This run uses the ASAP7 PDK with modified .lib files. The gates' delay, capacitance and power values were changed, so the results differ from those of the original ASAP7. The other PDK files (.lef, .gds, wire RC) are unchanged.

`config.mk`:
```
export PLATFORM = asap7
export DESIGN_NAME = wb_arbiter
export DESIGN_NICKNAME = d
export VERILOG_FILES = /design/src/rtl/wb_pkg.sv /design/src/rtl/wb_queue2.sv /design/src/rtl/wb_arbiter.sv
export SDC_FILE = /design/constraint.sdc
export NUM_CORES = 1
export LEC_CHECK = 0
export ABC_CLOCK_PERIOD_IN_PS = 380
export BUFFER_PORTS_ARGS = -buffer_cell BUFx3_ASAP7_75t_R
export CAP_MARGIN = 20
export CORE_MARGIN = 0.5
export CORE_UTILIZATION = 61
export CORNER = TC
export DETAILED_ROUTE_END_ITERATION = 8
export PLACE_DENSITY = 0.95
export SLEW_MARGIN = 20
export SYNTH_ARGS = -nofsm -noshare
export SYNTH_HDL_FRONTEND = slang
export SYNTH_SLANG_ARGS = --single-unit
export TC_NLDM_LIB_FILES = /design/modified/asap7sc7p5t_AO_RVT_TT_nldm_211120.lib /design/modified/asap7sc7p5t_INVBUF_RVT_TT_nldm_220122.lib /design/modified/asap7sc7p5t_OA_RVT_TT_nldm_211120.lib /design/modified/asap7sc7p5t_SIMPLE_RVT_TT_nldm_211120.lib /design/modified/asap7sc7p5t_SEQ_RVT_TT_nldm_220123.lib
```
`constraint.sdc`:
```
# times in ps, capacitances in fF
create_clock -name clk -period 380 [get_ports clk]
set_input_delay 19 -clock clk [delete_from_list [all_inputs] [get_ports clk]]
set_output_delay 19 -clock clk [all_outputs]
set_load 1 [all_outputs]
```
`src/rtl/wb_pkg.sv`:
```
// wb_pkg: shared types for the register-file write-port arbiter.
// Optional feature macro: WB_ARB_WAW_SQUASH_EN (consumed by wb_arbiter).
package wb_pkg;

    localparam int unsigned WB_AW = 5;
    localparam int unsigned WB_DW = 32;

    localparam logic [WB_AW-1:0] REG_ZERO = '0;

    // One queued mult/div result; live = 0 means it retires without writing.
    typedef struct packed {
        logic [WB_AW-1:0] rd;
        logic [WB_DW-1:0] data;
        logic             live;
    } wb_entry_t;

    typedef enum logic {
        NORMAL = 1'b0,
        STALL  = 1'b1
    } wb_state_e;

endpackage

```
`src/rtl/wb_queue2.sv`:
```
// wb_queue2: 2-entry FIFO of aux results with per-entry rd-match squash.
module wb_queue2
    import wb_pkg::*;
(
    input  logic             clk,
    input  logic             reset,
    input  logic             push,
    input  wb_entry_t        push_entry,
    input  logic             pop,
    input  logic             squash,
    input  logic [WB_AW-1:0] squash_rd,
    output wb_entry_t        head,
    output logic [1:0]       count
);

    wb_entry_t mem [2];
    logic      rd_ptr;
    logic      wr_ptr;

    assign head = mem[rd_ptr];

    // Storage, pointers and occupancy; squash kills stored entries only.
    always_ff @(posedge clk) begin
        if (reset) begin
            mem[0] <= '0;
            mem[1] <= '0;
            rd_ptr <= 1'b0;
            wr_ptr <= 1'b0;
            count  <= 2'd0;
        end else begin
            for (int i = 0; i < 2; i++) begin
                if (squash && (mem[i].rd == squash_rd)) begin
                    mem[i].live <= 1'b0;
                end
            end
            if (push) begin
                mem[wr_ptr] <= push_entry;
                wr_ptr      <= ~wr_ptr;
            end
            if (pop) begin
                rd_ptr <= ~rd_ptr;
            end
            case ({push, pop})
                2'b10:   count <= count + 2'd1;
                2'b01:   count <= count - 2'd1;
                default: count <= count;
            endcase
        end
    end

endmodule

```
`src/rtl/wb_arbiter.sv`:
```
// wb_arbiter: shares the register-file write port between the writeback
// stage (always wins) and a 2-entry mult/div result queue, with a
// starvation guard that requests a one-cycle pipeline stall.
// Optional feature macro: WB_ARB_WAW_SQUASH_EN (pipe writes squash queued
// entries targeting the same register).
module wb_arbiter
    import wb_pkg::*;
#(
    parameter int unsigned STARVE_LIMIT = 4,
    parameter int unsigned AW           = WB_AW,
    parameter int unsigned DW           = WB_DW
) (
    input  logic          clk,
    input  logic          reset,
    input  logic          pipe_valid,
    input  logic [AW-1:0] pipe_rd,
    input  logic [DW-1:0] pipe_data,
    input  logic          aux_valid,
    output logic          aux_ready,
    input  logic [AW-1:0] aux_rd,
    input  logic [DW-1:0] aux_data,
    output logic          rf_we,
    output logic [AW-1:0] rf_waddr,
    output logic [DW-1:0] rf_wdata,
    output logic          stall_req,
    output logic [1:0]    q_count
);

    localparam int unsigned CW = 4;
    localparam logic [CW-1:0] LIMIT = CW'(STARVE_LIMIT);

    wb_state_e        state;
    logic [CW-1:0]    starve_cnt;
    wb_entry_t        push_entry;
    wb_entry_t        head;
    logic             q_push;
    logic             q_pop;
    logic             q_empty;
    logic             squash;

    assign aux_ready = (q_count != 2'd2);
    assign q_empty   = (q_count == 2'd0);
    assign q_push    = aux_valid && aux_ready;
    assign q_pop     = !pipe_valid && !q_empty;

`ifdef WB_ARB_WAW_SQUASH_EN
    assign squash = pipe_valid && (pipe_rd != '0);
`else
    assign squash = 1'b0;
`endif

    // Incoming aux result packed into a queue entry.
    always_comb begin
        push_entry      = '0;
        push_entry.rd   = WB_AW'(aux_rd);
        push_entry.data = WB_DW'(aux_data);
        push_entry.live = 1'b1;
    end

    wb_queue2 u_queue (
        .clk        (clk),
        .reset      (reset),
        .push       (q_push),
        .push_entry (push_entry),
        .pop        (q_pop),
        .squash     (squash),
        .squash_rd  (WB_AW'(pipe_rd)),
        .head       (head),
        .count      (q_count)
    );

    // Write-port grant: pipe first, then queue head; r0 and dead entries never write.
    always_ff @(posedge clk) begin
        if (reset) begin
            rf_we    <= 1'b0;
            rf_waddr <= '0;
            rf_wdata <= '0;
        end else if (pipe_valid) begin
            rf_we    <= (pipe_rd != '0);
            rf_waddr <= pipe_rd;
            rf_wdata <= pipe_data;
        end else if (q_pop) begin
            rf_we    <= head.live && (head.rd != REG_ZERO);
            rf_waddr <= AW'(head.rd);
            rf_wdata <= DW'(head.data);
        end else begin
            rf_we    <= 1'b0;
        end
    end

    // Starve counter and stall FSM; no stall is raised if the head drains this cycle.
    always_ff @(posedge clk) begin
        if (reset) begin
            state      <= NORMAL;
            stall_req  <= 1'b0;
            starve_cnt <= '0;
        end else begin
            if (q_pop || q_empty || (state == STALL)) begin
                starve_cnt <= '0;
            end else if (starve_cnt != LIMIT) begin
                starve_cnt <= starve_cnt + CW'(1);
            end
            case (state)
                NORMAL: begin
                    if ((starve_cnt == LIMIT) && !q_pop) begin
                        state     <= STALL;
                        stall_req <= 1'b1;
                    end else begin
                        stall_req <= 1'b0;
                    end
                end
                STALL: begin
                    state     <= NORMAL;
                    stall_req <= 1'b0;
                end
                default: begin
                    state     <= NORMAL;
                    stall_req <= 1'b0;
                end
            endcase
        end
    end

    // Pipeline must idle the cycle after a stall request.
    a_stall_honoured: assert property (
        @(posedge clk) disable iff (reset) stall_req |=> !pipe_valid
    );

endmodule

```
`asap7_excerpts/config.mk`:
```
# Some lines of asap7/config.mk
# The design's config.mk overrides what is set with ?=.
export DONT_USE_CELLS          = *x1p*_ASAP7* *xp*_ASAP7*
export DONT_USE_CELLS          += SDF* ICG*
export IO_PLACER_H             ?= M4
export IO_PLACER_V             ?= M5
export MIN_ROUTING_LAYER       ?= M2
export MIN_CLK_ROUTING_LAYER   ?= M4
export MAX_ROUTING_LAYER       ?= M7
```
`asap7_excerpts/tech.lef`:
```
# Some lines of asap7/lef/asap7_tech_1x_201209.lef
LAYER M1
  TYPE ROUTING ;
  DIRECTION VERTICAL ;
  PITCH 0.036 ;
  WIDTH 0.018 ;
END M1
LAYER M2
  TYPE ROUTING ;
  DIRECTION HORIZONTAL ;
  WIDTH 0.018 ;
  PITCH 0.045 0.036 ;
END M2
LAYER M3
  TYPE ROUTING ;
  DIRECTION VERTICAL ;
  PITCH 0.036 ;
  WIDTH 0.018 ;
END M3
LAYER M4
  TYPE ROUTING ;
  DIRECTION HORIZONTAL ;
  PITCH 0.048 ;
  WIDTH 0.024 ;
END M4
LAYER M5
  TYPE ROUTING ;
  DIRECTION VERTICAL ;
  PITCH 0.048 ;
  WIDTH 0.024 ;
END M5
LAYER M6
  TYPE ROUTING ;
  DIRECTION HORIZONTAL ;
  PITCH 0.064 ;
  WIDTH 0.032 ;
END M6
LAYER M7
  TYPE ROUTING ;
  DIRECTION VERTICAL ;
  PITCH 0.064 ;
  WIDTH 0.032 ;
  TYPE ROUTING ;
  DIRECTION VERTICAL ;
END M7
# Some lines of asap7/lef/asap7sc7p5t_28_R_1x_220121a.lef
SITE asap7sc7p5t
  CLASS CORE ;
  SIZE 0.054 BY 0.270 ;
END asap7sc7p5t
```
`asap7_excerpts/setRC.tcl`:
```
# Some lines of asap7/setRC.tcl
# Resistance in kohm and capacitance in fF, per um of wire. Final timing uses extracted values instead.
set_layer_rc -layer M2 -resistance 4.62311E-02 -capacitance 1.84542E-01
set_layer_rc -layer M3 -resistance 3.63251E-02 -capacitance 1.53955E-01
set_layer_rc -layer M4 -resistance 2.03083E-02 -capacitance 1.89434E-01
set_layer_rc -layer M5 -resistance 1.93005E-02 -capacitance 1.71593E-01
set_layer_rc -layer M6 -resistance 1.18619E-02 -capacitance 1.76146E-01
set_layer_rc -layer M7 -resistance 1.25311E-02 -capacitance 1.47030E-01
set_wire_rc -signal -resistance 3.23151E-02 -capacitance 1.73323E-01
set_wire_rc -clock -resistance 5.13971E-02 -capacitance 1.44549E-01
```
`asap7_excerpts/modified/cells.lib`:
```
/* modified .lib: these are not the original PDK's values */
/* An excerpt, not the whole library; the values are the modified ones that the flow read. Cells:
   for some kinds of gate, the type with the most total area after synthesis of the first run. It
   also covers part of the worst setup path after layout of the first run. Delay tables are given
   for some arcs of that path, cut to the rows and columns near its slews and loads. Where several
   tables fit an arc's edges, the slowest sets its delay; tables that set no delay on this path are
   left out. Further tables are examples, with their first few index points only. Units and nominal
   conditions, the same in each file, are given once. Everything else is left out. */
/* /design/modified/asap7sc7p5t_AO_RVT_TT_nldm_211120.lib (modified) */
library (asap7sc7p5t_AO_RVT_TT_nldm_211120) {
  delay_model : table_lookup;
  capacitive_load_unit (1,ff);
  leakage_power_unit : "1pW";
  time_unit : "1ps";
  voltage_unit : "1V";
  nom_voltage : 0.7;
  lu_table_template (delay_template_7x7_x1) {
    variable_1 : input_net_transition;
    variable_2 : total_output_net_capacitance;
  }
  cell (AO21x1_ASAP7_75t_R) {
    area : 0.08748;
    pin (Y) {
      direction : output;
      function : "(A1 * A2) + (B)";
      max_capacitance : 46.08;
      timing () {
        related_pin : "A1";
        timing_sense : positive_unate;
        timing_type : combinational;
        cell_rise (delay_template_7x7_x1) {
          index_1 ("40, 80, 160, 320");
          index_2 ("0.72, 1.44");
          values ( \
            "15.085, 17.2699", \
            "17.9856, 20.2359", \
            "22.0044, 24.3723", \
            "26.7794, 29.3903" \
          );
        }
      }
    }
    pin (A1) {
      direction : input;
      capacitance : 0.45594;
    }
    pin (A2) {
      direction : input;
      capacitance : 0.467416;
    }
    pin (B) {
      direction : input;
      capacitance : 0.468004;
    }
  }
  cell (AO32x1_ASAP7_75t_R) {
    area : 0.11664;
    leakage_power () {
      value : 59.474;
    }
    pin (Y) {
      direction : output;
      function : "(A1 * A2 * A3) + (B1 * B2)";
      max_capacitance : 46.08;
    }
    pin (A1) {
      direction : input;
      capacitance : 0.411967;
    }
    pin (A2) {
      direction : input;
      capacitance : 0.341835;
    }
    pin (A3) {
      direction : input;
      capacitance : 0.381568;
    }
    pin (B1) {
      direction : input;
      capacitance : 0.363302;
    }
    pin (B2) {
      direction : input;
      capacitance : 0.328929;
    }
  }
}
/* /design/modified/asap7sc7p5t_INVBUF_RVT_TT_nldm_220122.lib (modified) */
library (asap7sc7p5t_INVBUF_RVT_TT_nldm_211120) {
  lu_table_template (delay_template_7x7_x1) {
    variable_1 : input_net_transition;
    variable_2 : total_output_net_capacitance;
  }
  cell (BUFx2_ASAP7_75t_R) {
    area : 0.0729;
    leakage_power () {
      value : 68.213;
    }
    pin (Y) {
      direction : output;
      function : "A";
      max_capacitance : 92.16;
    }
    pin (A) {
      direction : input;
      capacitance : 0.470166;
    }
  }
  cell (BUFx3_ASAP7_75t_R) {
    area : 0.08748;
    pin (Y) {
      direction : output;
      function : "A";
      max_capacitance : 92.16;
      timing () {
        related_pin : "A";
        timing_sense : positive_unate;
        timing_type : combinational;
        cell_rise (delay_template_7x7_x1) {
          index_1 ("5, 10");
          index_2 ("46.08, 92.16");
          values ( \
            "41.6529, 75.1768", \
            "42.629, 76.1541" \
          );
        }
      }
    }
    pin (A) {
      direction : input;
      capacitance : 0.554039;
    }
  }
  cell (INVx1_ASAP7_75t_R) {
    area : 0.04374;
    leakage_power () {
      value : 21.4867;
    }
    pin (Y) {
      direction : output;
      function : "!A";
      max_capacitance : 46.08;
    }
    pin (A) {
      direction : input;
      capacitance : 0.471145;
    }
  }
  cell (INVx3_ASAP7_75t_R) {
    area : 0.0729;
    pin (Y) {
      direction : output;
      function : "!A";
      max_capacitance : 92.16;
      timing () {
        related_pin : "A";
        timing_sense : negative_unate;
        timing_type : combinational;
        cell_fall (delay_template_7x7_x1) {
          index_1 ("40, 80, 160");
          index_2 ("5.76, 11.52, 23.04");
          values ( \
            "15.1925, 21.4004, 31.1538", \
            "20.3155, 28.8991, 41.524", \
            "26.9289, 38.94, 56.3975" \
          );
        }
      }
    }
    pin (A) {
      direction : input;
      capacitance : 1.34281;
    }
  }
}
/* /design/modified/asap7sc7p5t_OA_RVT_TT_nldm_211120.lib (modified) */
library (asap7sc7p5t_OA_RVT_TT_nldm_211120) {
  lu_table_template (delay_template_7x7_x1) {
    variable_1 : input_net_transition;
    variable_2 : total_output_net_capacitance;
  }
  power_lut_template (power_template_7x7_x1) {
    variable_1 : input_transition_time;
    variable_2 : total_output_net_capacitance;
  }
  cell (OA211x2_ASAP7_75t_R) {
    area : 0.11664;
    leakage_power () {
      value : 106.159;
    }
    pin (Y) {
      direction : output;
      function : "(A1 * B * C) + (A2 * B * C)";
      max_capacitance : 92.16;
      timing () {
        related_pin : "B";
        timing_sense : positive_unate;
        timing_type : combinational;
        when : "(A1 * A2 * C)";
        cell_fall (delay_template_7x7_x1) {
          index_1 ("40, 80, 160");
          index_2 ("1.44, 2.88, 5.76");
          values ( \
            "32.9322, 35.6715, 40.1457", \
            "42.5437, 45.359, 49.8145", \
            "57.1851, 60.3792, 65.2554" \
          );
        }
      }
      internal_power () {
        related_pin : "C";
        when : "(!A1 * A2 * B)";
        rise_power (power_template_7x7_x1) {
          index_1 ("5, 10, 20");
          index_2 ("1.44, 2.88");
          values ( \
            "0.16603, 0.171484", \
            "0.164291, 0.169868", \
            "0.163053, 0.168202" \
          );
        }
      }
    }
    pin (A1) {
      direction : input;
      capacitance : 0.380712;
    }
    pin (A2) {
      direction : input;
      capacitance : 0.403188;
    }
    pin (B) {
      direction : input;
      capacitance : 0.307173;
    }
    pin (C) {
      direction : input;
      capacitance : 0.315474;
    }
  }
}
/* /design/modified/asap7sc7p5t_SIMPLE_RVT_TT_nldm_211120.lib (modified) */
library (asap7sc7p5t_SIMPLE_RVT_TT_nldm_211120) {
  lu_table_template (delay_template_7x7_x1) {
    variable_1 : input_net_transition;
    variable_2 : total_output_net_capacitance;
  }
  power_lut_template (power_template_7x7_x1) {
    variable_1 : input_transition_time;
    variable_2 : total_output_net_capacitance;
  }
  cell (AND3x1_ASAP7_75t_R) {
    area : 0.08748;
    leakage_power () {
      value : 45.342;
    }
    pin (Y) {
      direction : output;
      function : "(A * B * C)";
      max_capacitance : 46.08;
      timing () {
        related_pin : "A";
        timing_sense : positive_unate;
        timing_type : combinational;
        cell_rise (delay_template_7x7_x1) {
          index_1 ("5, 10");
          index_2 ("0.72, 1.44, 2.88");
          values ( \
            "12.0468, 14.1271, 17.6848", \
            "12.7595, 14.8658, 18.3827" \
          );
        }
      }
    }
    pin (A) {
      direction : input;
      capacitance : 0.465906;
    }
    pin (B) {
      direction : input;
      capacitance : 0.436882;
    }
    pin (C) {
      direction : input;
      capacitance : 0.436309;
    }
  }
  cell (NAND2x1_ASAP7_75t_R) {
    area : 0.08748;
    leakage_power () {
      value : 36.4942;
    }
    pin (Y) {
      direction : output;
      function : "(!A) + (!B)";
      max_capacitance : 46.08;
      timing () {
        related_pin : "B";
        timing_sense : negative_unate;
        timing_type : combinational;
        cell_rise (delay_template_7x7_x1) {
          index_1 ("20, 40, 80");
          index_2 ("23.04, 46.08");
          values ( \
            "55.3333, 104.356", \
            "59.5469, 108.375", \
            "67.3002, 116.228" \
          );
        }
      }
    }
    pin (A) {
      direction : input;
      capacitance : 0.762441;
    }
    pin (B) {
      direction : input;
      capacitance : 0.762555;
    }
  }
  cell (NOR2x1_ASAP7_75t_R) {
    area : 0.08748;
    leakage_power () {
      value : 52.5202;
    }
    pin (Y) {
      direction : output;
      function : "(!A * !B)";
      max_capacitance : 46.08;
      timing () {
        related_pin : "A";
        timing_sense : negative_unate;
        timing_type : combinational;
        cell_rise (delay_template_7x7_x1) {
          index_1 ("5, 10");
          index_2 ("0.72, 1.44");
          values ( \
            "6.45732, 8.40936", \
            "7.50346, 9.4709" \
          );
        }
      }
      internal_power () {
        related_pin : "B";
        rise_power (power_template_7x7_x1) {
          index_1 ("5, 10, 20");
          index_2 ("0.72, 1.44, 2.88");
          values ( \
            "0.148253, 0.151158, 0.153246", \
            "0.143552, 0.148023, 0.149263", \
            "0.140325, 0.142708, 0.145354" \
          );
        }
      }
    }
    pin (A) {
      direction : input;
      capacitance : 1.04141;
    }
    pin (B) {
      direction : input;
      capacitance : 1.05787;
    }
  }
  cell (OR3x1_ASAP7_75t_R) {
    area : 0.08748;
    leakage_power () {
      value : 38.5267;
    }
    pin (Y) {
      direction : output;
      function : "(A) + (B) + (C)";
      max_capacitance : 46.08;
      timing () {
        related_pin : "A";
        timing_sense : positive_unate;
        timing_type : combinational;
        cell_rise (delay_template_7x7_x1) {
          index_1 ("5, 10, 20");
          index_2 ("0.72, 1.44");
          values ( \
            "6.7854, 8.34615", \
            "7.64, 9.1978", \
            "9.10625, 10.6678" \
          );
        }
      }
    }
    pin (A) {
      direction : input;
      capacitance : 0.692066;
    }
    pin (B) {
      direction : input;
      capacitance : 0.647083;
    }
    pin (C) {
      direction : input;
      capacitance : 0.647417;
    }
  }
  cell (XOR2x2_ASAP7_75t_R) {
    area : 0.16038;
    leakage_power () {
      value : 90.9321;
    }
    pin (Y) {
      direction : output;
      function : "(A * !B) + (!A * B)";
      max_capacitance : 92.16;
      timing () {
        related_pin : "A";
        timing_sense : positive_unate;
        timing_type : combinational;
        when : "!B";
        cell_rise (delay_template_7x7_x1) {
          index_1 ("5, 10");
          index_2 ("1.44, 2.88, 5.76");
          values ( \
            "13.2145, 15.4556, 19.2965", \
            "13.9065, 16.1461, 19.9869" \
          );
        }
      }
    }
    pin (A) {
      direction : input;
      capacitance : 0.699836;
    }
    pin (B) {
      direction : input;
      capacitance : 0.738744;
    }
  }
}
/* /design/modified/asap7sc7p5t_SEQ_RVT_TT_nldm_220123.lib (modified) */
library (asap7sc7p5t_SEQ_RVT_TT_nldm_220123) {
  lu_table_template (delay_template_7x7) {
    variable_1 : input_net_transition;
    variable_2 : total_output_net_capacitance;
  }
  power_lut_template (passive_power_template_7x1) {
    variable_1 : input_transition_time;
  }
  cell (DFFHQNx1_ASAP7_75t_R) {
    area : 0.2916;
    leakage_power () {
      value : 156.221;
    }
    pin (QN) {
      direction : output;
      function : "IQN";
      max_capacitance : 46.08;
      timing () {
        related_pin : "CLK";
        timing_sense : non_unate;
        timing_type : rising_edge;
        cell_rise (delay_template_7x7) {
          index_1 ("5, 10");
          index_2 ("0.72, 1.44, 2.88");
          values ( \
            "31.8822, 35.1958, 40.5925", \
            "33.0557, 36.373, 41.7709" \
          );
        }
      }
    }
    pin (CLK) {
      direction : input;
      capacitance : 0.507968;
      internal_power () {
        when : "(!D * !QN)";
        fall_power (passive_power_template_7x1) {
          index_1 ("5, 10, 20");
          values ( \
            "0.602529, 0.598925, 0.592731" \
          );
        }
      }
    }
    pin (D) {
      direction : input;
      capacitance : 0.59794;
    }
    ff (IQN,IQNN) {
      clocked_on : "CLK";
      next_state : "!D";
    }
  }
}
```
# results with the modified .lib
Use of the excerpt's cells after synthesis of the first run

Cells by type:

| cell                          | count | total area (sq um) |
|---|---|---|
| DFFHQNx1                      | 124   | 36.158 |
| OA211x2                       | 71    | 8.281 |
| NOR2x1                        | 75    | 6.561 |
| BUFx2                         | 80    | 5.832 |
| INVx1                         | 118   | 5.161 |
| AO32x1                        | 39    | 4.549 |
| AND3x1                        | 42    | 3.674 |
| AO21x1                        | 42    | 3.674 |
| NAND2x1                       | 41    | 3.587 |
| OR3x1                         | 36    | 3.149 |
| BUFx3                         | 9     | 0.787 |
| XOR2x2                        | 3     | 0.481 |
| INVx3                         | 2     | 0.146 |
| types not in the excerpt (16) | 73    | 9.739 |
| all cells                     | 755   | 91.781 |

Worst setup path after layout of the first run, arc by arc

Loads are pin plus wire capacitance. Wire resistance can move a delay away from a plain table lookup.

Path type: input to register
Arrival at the input port: 19.0 ps

Arc by arc:

| cell    | timing arc | edges      | input wire delay (ps) | slew at the input (ps) | fanout | output load (fF) | cell delay (ps) | arrival at the output (ps) |
|---|---|---|---|---|---|---|---|---|
| BUFx3   | A->Y       | rise->rise | 0.0                   | 0.1                    | 44     | 50.67            | 27.4            | 46.4 |
| INVx3   | A->Y       | rise->fall | 27.0                  | 123.1                  | 44     | 21.36            | 40.1            | 113.4 |
| OA211x2 | B->Y       | fall->fall | 12.8                  | 80.2                   | 1      | 0.76             | 41.2            | 167.4 |
| BUFx3   | A->Y       | fall->fall | 0.1                   | 10.0                   | 75     | 41.20            | 22.7            | 190.2 |
| NAND2x1 | B->Y       | fall->rise | 15.8                  | 77.1                   | 38     | 24.06            | 63.2            | 269.2 |
| AO21x1  | A1->Y      | rise->rise | 13.5                  | 134.1                  | 1      | 1.00             | 21.6            | 304.3 |

Arrival time: 304.4 ps
Data required time: 407.4 ps
Setup slack: 103.0 ps

# results with the modified .lib
==> flow_summary_export.csv, run 1 <==
group,metric,value,unit
synthesis,synth_fa_ha_area_share,0,%
setup_path,setup.worst_path.end_class,"flop",
clocking,cts_tree,"built",
finish,syn2layout_area_growth,15.11,%
synthesis,synthSimpleGateAreaFrac,20.49,%
sta,rsz0062_at_grt,"no",
clocking,cts.clk_slew.worst_paths,7,ps
placement,numPortBuffers,119,
synthesis,syn_area,91.78,sq um
routing,drt_wl_total,1771,um
clocking,postCtsSetupBuffers,0,
synthesis,ys_top_cells_by_area,"DFFHQNx1 (39%), OA211x2 (9.0%), NOR2x1 (7.1%), BUFx2 (6.4%), INVx1 (5.6%)",
power_and_ir_drop,p_leak,0.05395,uW
die,coreArea,148.3,sq um
finish,multi_input_area,37.34,sq um
die,rows,45,
sta,min_period,277.0,ps
setup_path,cp.required,407,ps
sta,finalCritPeriodShare,72.91,%
synthesis,synth_cell_types,29,
synthesis,synth_comb_area_leader,"simple AND/OR/NAND/NOR gates",
routing,vias,6888,
finish,regArea,36.16,sq um
placement,place_hpwl,1071,um
routing,drt_iter0_markers,180,
finish,layout-drive-gt1-share,39.82,%
synthesis,synth_seq_cells,124,
finish,fillCellCount,659,
outcome,status,"finished clean",
synthesis,async_flop_share,0,%
power_and_ir_drop,peakVddDrop,2944,uV
synthesis,synth-compound-area-share,19.67,%
clocking,cts_buffers,17,
synthesis,synth_cells,755,
clocking,clk_latency,41,ps
job,maxCapViolations,0,
die,ios,120,
die,chipWidth,13.27,um
routing,drc_errors,0,
synthesis,yosysSeqAreaShare,39.40,%
finish,final_cell_area,105.6,sq um
power_and_ir_drop,power_density,8832,mW/mm^2
global_routing,overflow,0,
routing,drtPass1Iterations,4,
global_routing,grt_pass1_vias,5973,
setup_path,crit_arrival,304,ps
routing,via_per_inst,7.072,
synthesis,synth_top_area_cell,"DFFHQNx1",
die,die_area,176.0,sq um
finish,nets,950,
die,die_height,13.27,um
min_path,hp-class,"primary input to flop",
sta,fin_skew,2.756,ps
clocking,cts_sinks,124,
global_routing,grt_usage,11.87,%
sta,tightestPinTransition,160.3,ps
synthesis,yosys_warnings,1,
synthesis,synth_ff_type,"DFFHQNx1",
setup_path,crit_type,"primary input to flop",
synthesis,synth_top_area_share,39.40,%
power_and_ir_drop,p_total,933.0,uW
clocking,root_buffer,"BUFx4",
clocking,htree_levels,4,
clocking,clock_path_buffers,2,
setup_path,crit_fanout,75,
finish,num_antenna_cells,0,
setup_path,worst_setup_path_start_kind,"primary input",
routing,routedWlPerCell,1.818,um
sta,final_hold_viol_count,0,
global_routing,grt_pass1_wl,2702,um
placement,place_area,92.51,sq um
sta,final-max-slew-violation-count,0,
sta,setup_violations,0,
sta,relSlewSlack,49.90,%
synthesis,syn_nets,833,
global_routing,grt_max_degree,76,
die,start_util,61.90,%
placement,gp_congestion,0.5521,
synthesis,syn_avg_cell_area,0.1216,sq um
sta,fmax,3.610,GHz
routing,antenna_left,0,
sta,finalSetupTns,0,ps
synthesis,synth_xor_xnor_area_share,0.5242,%
synth_stat cells (all sizes together) (3+ instances only):
| cell type | instances |
|---|---|
| AND2 | 9 |
| AND4 | 4 |
| NAND2 | 42 |
| BUF | 131 |
| AND3 | 42 |
| XOR2 | 3 |
| AOI21 | 4 |
| OR2 | 3 |
| INV | 120 |
| DFFHQN | 124 |
| OA211 | 71 |
| NOR2 | 75 |
| OR3 | 36 |
| AO32 | 39 |
| AO21 | 42 |
layout by cell type, fill, tap and decap left out, types with 36 or more instances in the layout:
| cell | n |
|---|---|
| AND3x1 | 42 |
| AO21x1 | 42 |
| AO32x1 | 39 |
| BUFx2 | 104 |
| BUFx3 | 124 |
| DFFHQNx1 | 124 |
| INVx1 | 118 |
| NAND2x1 | 41 |
| NOR2x1 | 75 |
| OA211x2 | 71 |
| OR3x1 | 36 |
state kept, by name (all words and copies together), names as in the netlist, named ones only:
register,flops
u_queue.mem,76
u_queue.rd_ptr,1
u_queue.count,2
rf_we,1
rf_waddr,5
state,1
u_queue.wr_ptr,1
rf_wdata,32
starve_cnt,4
routing by layer:
| layer | share of wire [%] | wire length (um) | up-vias | global-route usage (%) |
|---|---|---|---|---|
| M2 | 35 | 618 | 3533 | 28.20 |
| M7 | 0 | 0 | - | 0 |
| M6 | 0 | 0 | 0 | 0 |
| M1 | - | - | 2670 | - |
| M3 | 47 | 840 | 580 | 22.45 |
| M5 | 3.7 | 66 | 0 | 3.624 |
| M4 | 14 | 246 | 105 | 3.924 |
layout make-up:
type / count / share of cell area (%)
Inverter: 120 / 5.023
Clock inverter: 4 / 0.2760
Tap cell: 90 / 2.484
Timing Repair Buffer: 229 / 17.66
Sequential cell: 124 / 34.23
Clock buffer: 27 / 4.982
Multi-Input combinational cell: 380 / 35.34
worst paths after layout:
check | slack (ps) | end | startpoint | depth (start not counted)
min reg2reg | 35 | state | state | 1
min | 1 | u_queue.mem[0][15] | aux_data[14] | 3
max reg2reg | 144 | u_queue.mem[1][14] | u_queue.count[0] | 5
max | 103 | u_queue.mem[1][14] | reset | 6
through the flow:
step	utilization (%)	cells	hold WS, ps	setup WS (ps)
after global placement	62.23	838	34.14	107.4
after floorplan	-	755	27.61	243.6
after CTS	69.72	943	0.06927	142.2
after detailed placement	62.39	839	34.37	104.5
after global routing	71.25	974	0.03058	110.6
final	71.25	974	1.040	103.0
power breakdown:
part,switching (uW),internal (uW),leakage [uW]
clock network,156,164,0.00404
registers,17.3,447,0.0189
logic,77.4,70.9,0.0310
total,250,683,0.0540
cell families after synthesis:
kind of cell,after synthesis
buffers and inverters,251
AND/OR/NAND/NOR,213
AO/OA/AOI/OAI,164
flip-flops,124
XOR/XNOR,3
worst max-delay path: stages:
cell and delay, ps:
BUFx3 27, INVx3 40, OA211x2 41, BUFx3 23, NAND2x1 63, AO21x1 22
what timing repair did:
action | CTS | global route
hold buffers | 73 | 31
endpoints found under the hold margin | 110 | 31
gates resized for setup | 0 | 0
Note: power is estimated with default switching activity, not from simulation.
==> run 2, diff against run 1 <==
--- a/config.mk
+++ b/config.mk
@@ -5,14 +5,14 @@
 export SDC_FILE = /design/constraint.sdc
 export NUM_CORES = 1
 export LEC_CHECK = 0
-export ABC_CLOCK_PERIOD_IN_PS = 380
+export ABC_CLOCK_PERIOD_IN_PS = 240
 export BUFFER_PORTS_ARGS = -buffer_cell BUFx3_ASAP7_75t_R
 export CAP_MARGIN = 20
 export CORE_MARGIN = 0.5
-export CORE_UTILIZATION = 61
+export CORE_UTILIZATION = 52
 export CORNER = TC
 export DETAILED_ROUTE_END_ITERATION = 8
-export PLACE_DENSITY = 0.95
+export PLACE_DENSITY = 0.9
 export SLEW_MARGIN = 20
 export SYNTH_ARGS = -nofsm -noshare
 export SYNTH_HDL_FRONTEND = slang
==> constraint.sdc (replaced) <==
# times in ps, capacitances in fF
create_clock -name clk -period 240 [get_ports clk]
set_input_delay 12 -clock clk [delete_from_list [all_inputs] [get_ports clk]]
set_output_delay 12 -clock clk [all_outputs]
set_load 1 [all_outputs]
# results with the modified .lib
==> run 2 against run 1 <==
- count of clock-buffer cells in the layout shrank 1
- non-clock buffer count grew 49
- sequential share of layout area shrank 1.2 points
- critical path depth shrank 1
- worst setup slack lost 57 ps
- die area grew 16%
- final area grew 3.6%
- combinational power grew 67%
- global-route usage shrank 0.35 points
- clock power grew 60%
- sequential cell count is the same
- utilization shrank 8.7 points
- critical path type is now flop to flop
- highest routed layer unchanged
==> flow_summary_export.csv, run 2 (synthesis results as in run 1) <==
group,metric,value,unit
outcome,status,"finished clean",
sta,setup_violations,0,
finish,largest_reg_flops,76,
setup_path,setup.worst_path.end_class,"flop",
setup_path,cp.required,276,ps
routing,antenna_left,0,
setup_path,crit_arrival,230,ps
finish,nets,999,
die,rows,49,
sta,tightestPinTransition,136.6,ps
sta,rsz0062_at_grt,"no",
power_and_ir_drop,intPower,1088,uW
clocking,cts_buffers,17,
routing,routedWlPerCell,1.896,um
sta,finalSetupTns,0,ps
routing,drt_wl_total,1953,um
power_and_ir_drop,combPwrFrac,16.5,%
finish,top_regs,"u_queue.mem (76), rf_wdata (32), rf_waddr (5)",
min_path,worstHoldStart,"aux_data[15]",
die,coreArea,175.0,sq um
placement,gp_congestion,0.5595,
power_and_ir_drop,power_frac_seq,49.2,%
clocking,clock_path_buffers,2,
die,die_area,204.1,sq um
sta,min_period,194.1,ps
global_routing,grt_pass1_wl,3067,um
sta,whs,1.854,ps
setup_path,crit_type,"flop to flop",
placement,place_area,93.01,sq um
routing,drtPass1Iterations,4,
die,ios,120,
clocking,cts_sinks,124,
global_routing,overflow,0,
power_and_ir_drop,p_leak,0.05565,uW
clocking,postCtsSetupBuffers,0,
sta,relSlewSlack,57.32,%
finish,layout-drive-gt1-share,42.92,%
clocking,holdBufCountCts,142,
setup_path,crit_start,"u_queue.count[0]",
routing,via_per_inst,6.917,
clocking,htree_levels,4,
finish,fillCellCount,719,
finish,most-common-layout-cells,"BUFx2 (149), BUFx3 (128), DFFHQNx1 (124), INVx1 (118), NOR2x1 (75)",
min_path,hp-class,"primary input to flop",
power_and_ir_drop,switchingPower,407.1,uW
die,chipWidth,14.29,um
routing,vias,7125,
global_routing,grt_max_degree,76,
power_and_ir_drop,power_density,13670,mW/mm^2
setup_path,timing.rr.start,"u_queue.count[0]",
global_routing,grt_pass1_vias,6594,
die,die_height,14.29,um
sta,final_hold_viol_count,0,
sta,fin_skew,2.993,ps
sta,final-max-slew-violation-count,0,
setup_path,crit_fanout,34,
clocking,root_buffer,"BUFx4",
power_and_ir_drop,peakVddDrop,4752,uV
finish,num_antenna_cells,0,
power_and_ir_drop,sw_frac_of_total,27.23,%
finish,syn2layout_area_growth,19.21,%
finish,final_common_cell,"BUFx2",
job,maxCapViolations,0,
global_routing,grt_usage,11.52,%
die,start_util,52.44,%
routing,drt_iter0_markers,219,
placement,place_hpwl,1136,um
finish,largest-register,"u_queue.mem",
power_and_ir_drop,clock_power_share,34.2,%
clocking,cts_tree,"built",
sta,finalCritPeriodShare,80.89,%
clocking,clk_latency,42,ps
placement,numPortBuffers,119,
routing,drc_errors,0,
clocking,cts_resized,0,
clocking,cts.clk_slew.worst_paths,8,ps
sta,fmax,5.151,GHz
finish,final_cell_area,109.4,sq um
setup_path,worst_setup_path_start_kind,"flop",
run 2: worst paths after layout:
path                                            to  slack (ps)  cells past startpoint
worst max-delay path                   rf_waddr[1]          46                      5
worst max register to register         rf_waddr[1]          46                      5
worst min register to register   u_queue.mem[0][0]          34                      1
worst min-delay path            u_queue.mem[0][16]           2                      4
run 2: power groups by stage:
stage / logic (uW) / registers, uW / clock network [uW]
final: 247 / 736 / 512
after detailed placement: 213 / 745 / 0
after CTS: 240 / 736 / 511
after floorplan: 203 / 740 / 0
after global routing: 259 / 738 / 530
after global placement: 210 / 744 / 0
run 2: critical path, cell delays in order, from the launching register on:
cell,delay (ps)
DFFHQNx1,54
NAND2x2,24
BUFx6f,19
OA211x2,36
OR3x1,15
OA211x2,23
run 2: through the flow:
stage / setup slack, ps / total power, uW / std cells / util [%]
after global routing: 47.04 / 1527 / 1030 / 62.51
after global placement: 67.67 / 954.8 / 851 / 53.14
after detailed placement: 64.63 / 957.9 / 851 / 53.14
after floorplan: 103.6 / 943.2 / 755 / -
after CTS: 60.69 / 1487 / 1023 / 62.22
final: 45.86 / 1495 / 1030 / 62.51
run 2: per-layer routing:
metal,track usage (%),wire (um)
M7,0,0
M6,0,0
M5,3.287,71
M4,4.115,254
M3,22.81,943
M2,25.95,683
run 2: cell type report:
class	instances	area [sq um]	area share, %
flip-flops and latches	124	36.16	33.05
repair buffers	278	22.21	20.30
well taps	98	2.858	2.612
clock inverters	4	0.3353	0.3065
inverters	120	5.307	4.851
clock buffers	26	5.205	4.757
multi-input cells	380	37.34	34.13
==> run 3, diff against run 2 <==
--- a/config.mk
+++ b/config.mk
@@ -5,7 +5,7 @@
 export SDC_FILE = /design/constraint.sdc
 export NUM_CORES = 1
 export LEC_CHECK = 0
-export ABC_CLOCK_PERIOD_IN_PS = 240
+export ABC_CLOCK_PERIOD_IN_PS = 170
 export BUFFER_PORTS_ARGS = -buffer_cell BUFx3_ASAP7_75t_R
 export CAP_MARGIN = 20
 export CORE_MARGIN = 0.5
==> constraint.sdc (replaced) <==
# times in ps, capacitances in fF
create_clock -name clk -period 170 [get_ports clk]
set_input_delay 8.5 -clock clk [delete_from_list [all_inputs] [get_ports clk]]
set_output_delay 8.5 -clock clk [all_outputs]
set_load 1 [all_outputs]
# results with the modified .lib
==> run 3 against run 2 <==
- the flow now finishes with violations (negative setup slack)
- wire length rose by 18%
- count of clock-buffer cells in the layout down 3
- combinational power is 54% higher
- critical endpoint is now u_queue.mem[0][29]
- largest power group unchanged
==> flow_summary_export.csv, run 3 (synthesis results as in run 1) <==
group,metric,value,unit
clocking,cts_resized,0,
placement,placedCellCount,860,
power_and_ir_drop,power_density,19530,mW/mm^2
routing,via_per_inst,7.121,
routing,vias,7705,
finish,top_regs,"u_queue.mem (76), rf_wdata (32), rf_waddr (5)",
routing,drc_errors,0,
die,rows,49,
job,maxCapViolations,0,
setup_path,setup.worst_path.end_class,"flop",
die,coreArea,175.0,sq um
finish,layout-drive-gt1-share,45.93,%
global_routing,grt_max_degree,75,
routing,drt_iter0_markers,273,
sta,relSlewSlack,70.91,%
power_and_ir_drop,peakVddDrop,8353,uV
setup_path,timing.rr.start,"u_queue.count[0]",
finish,largest_reg_flops,76,
setup_path,crit_fanout,74,
finish,syn2layout_area_growth,25.94,%
sta,fmax,5.865,GHz
setup_path,crit_family,"compound AO/OA/AOI/OAI gates",
power_and_ir_drop,intPower,1584,uW
power_and_ir_drop,p_total,2257,uW
power_and_ir_drop,p_leak,0.05922,uW
min_path,worstHoldStart,"aux_data[26]",
finish,regArea,36.16,sq um
die,die_height,14.29,um
clocking,root_buffer,"BUFx4",
sta,final-max-slew-violation-count,0,
sta,min_period,170.5,ps
sta,tightestPinTransition,93.08,ps
power_and_ir_drop,clock_power_share,37.2,%
finish,final_util,66.04,%
finish,num_antenna_cells,0,
finish,largest-register,"u_queue.mem",
placement,numPortBuffers,119,
finish,final_cells,1082,
clocking,cts_buffers,17,
routing,routedWlPerCell,2.136,um
die,chipWidth,14.29,um
routing,wl_m2,770,um
routing,m4_length,284,um
sta,fin_skew,4.260,ps
die,ios,120,
min_path,hold_end,"u_queue.mem[1][27]",
sta,final_hold_viol_count,0,
outcome,violations,"negative setup slack",
min_path,hp-class,"primary input to flop",
sta,worst_slack,-0.5114,ps
sta,setup_violations,3,
finish,final_cell_area,115.6,sq um
power_and_ir_drop,sw_frac_of_total,29.81,%
setup_path,critPathBufInv,4,
setup_path,slowest_stage,"DFFHQNx1",
clocking,htree_levels,4,
global_routing,overflow,0,
sta,finalCritPeriodShare,100.3,%
placement,place_area,94.08,sq um
finish,nets,1049,
clocking,postCtsSetupBuffers,0,
placement,place_hpwl,1163,um
clocking,cts.clk_slew.worst_paths,10,ps
setup_path,crit_type,"flop to flop",
routing,drt_wl_total,2311,um
clocking,clk_latency,43,ps
global_routing,grt_pass1_wl,3530,um
finish,multi_input_area,37.34,sq um
routing,drtPass1Iterations,4,
clocking,cts_tree,"built",
die,die_area,204.1,sq um
sta,finalSetupTns,-0.6907,ps
setup_path,ff2ff_path_depth,6,
setup_path,crit_arrival,209,ps
power_and_ir_drop,power_frac_seq,45.9,%
clocking,clock_path_buffers,2,
finish,most-common-layout-cells,"BUFx2 (190), BUFx3 (132), DFFHQNx1 (124), INVx1 (118), NOR2x1 (75)",
setup_path,rr_endpoint,"u_queue.mem[0][29]",
finish,final_common_cell,"BUFx2",
setup_path,worst_setup_path_start_kind,"flop",
clocking,cts_sinks,124,
routing,dr_wl_m3,1163,um
setup_path,slowest_delay,39,ps
global_routing,grt_usage,13.43,%
outcome,status,"finished with violations",
setup_path,cp.required,208,ps
sta,rsz0062_at_grt,"no",
global_routing,grt_pass1_vias,7245,
die,start_util,52.44,%
placement,gp_congestion,0.5640,
finish,fillCellCount,654,
setup_path,cp_cell_sequence,"BUFx3, INVx3, OA211x2, BUFx6f, AO32x1, BUFx2",
power_and_ir_drop,combPwrFrac,16.9,%
setup_path,r2r_slack,-0.5,ps
routing,antenna_left,0,
min_path,hold_depth,5,
power_and_ir_drop,switchingPower,672.9,uW
## run 3: cell count changes in the layout (fill, tap and decap cells not counted), moves of 2 or more
cell          before  now
BUFx2            149  190
BUFx6f             2    7
BUFx3            128  132
BUFx4              5    1
CKINVDCx5p33       0    4
CKINVDCx8          0    3
INVx3              5    2
INVx8              0    2
## run 3: power groups by stage
stage	clock network, uW	registers [uW]	logic, uW
global placement	0	1050	305
floorplan	0	1040	287
global route	860	1040	395
CTS	827	1040	360
finish	840	1040	381
detailed placement	0	1050	309
## run 3: routing by layer
layer	track usage [%]	vias to the layer above
M1	-	2869
M2	29.54	4001
M5	3.924	2
M4	3.656	130
M6	0	0
M7	0	-
M3	27.99	703
## run 3: timing repair
action,in CTS,in global routing
hold buffers,180,10
endpoints found under the setup margin,0,0
hold endpoints to repair,118,10
## run 3: worst max path at each step
| stage | from | endpoint | slack [ps] | depth (start not counted) |
|---|---|---|---|---|
| 6_report | u_queue.count[0] | u_queue.mem[0][29] | -0.5 | 6 |
| 5_1_grt | u_queue.count[0] | u_queue.mem[0][9] | 13 | 6 |
| 4_1_cts | u_queue.count[0] | u_queue.mem[1][6] | 27 | 6 |
| 3_5_place_dp | u_queue.count[0] | u_queue.mem[1][12] | 31 | 6 |
| 3_3_place_gp | u_queue.count[0] | u_queue.mem[1][16] | 33 | 6 |
| 2_1_floorplan | flop | rf_wdata[13] | 34 | 7 |
## run 3: layout make-up
| cell class | instances | area share, % |
|---|---|---|
| clock inverter | 9 | 2.195 |
| clock buffer | 23 | 4.427 |
| sequential | 124 | 31.28 |
| multi-input combinational | 380 | 32.30 |
| inverter | 120 | 4.591 |
| timing repair buffer | 328 | 22.73 |
| tap | 98 | 2.472 |
## run 3: worst reg2reg max path, stage delays in order, from the launching register on
cell and delay, ps:
DFFHQNx1 39, BUFx3 15, INVx3 8, OA211x2 24, BUFx6f 13, AO32x1 58, BUFx2 11
## run 3: per-stage QoR
step / hold WS [ps] / worst slack [ps]
final: 0.5631 / -0.5114
after global routing: 0.3033 / 12.50
after CTS: -11.52 / 27.08
after detailed placement: 23.92 / 30.59
after global placement: 23.74 / 33.12
after floorplan: 17.11 / 33.58
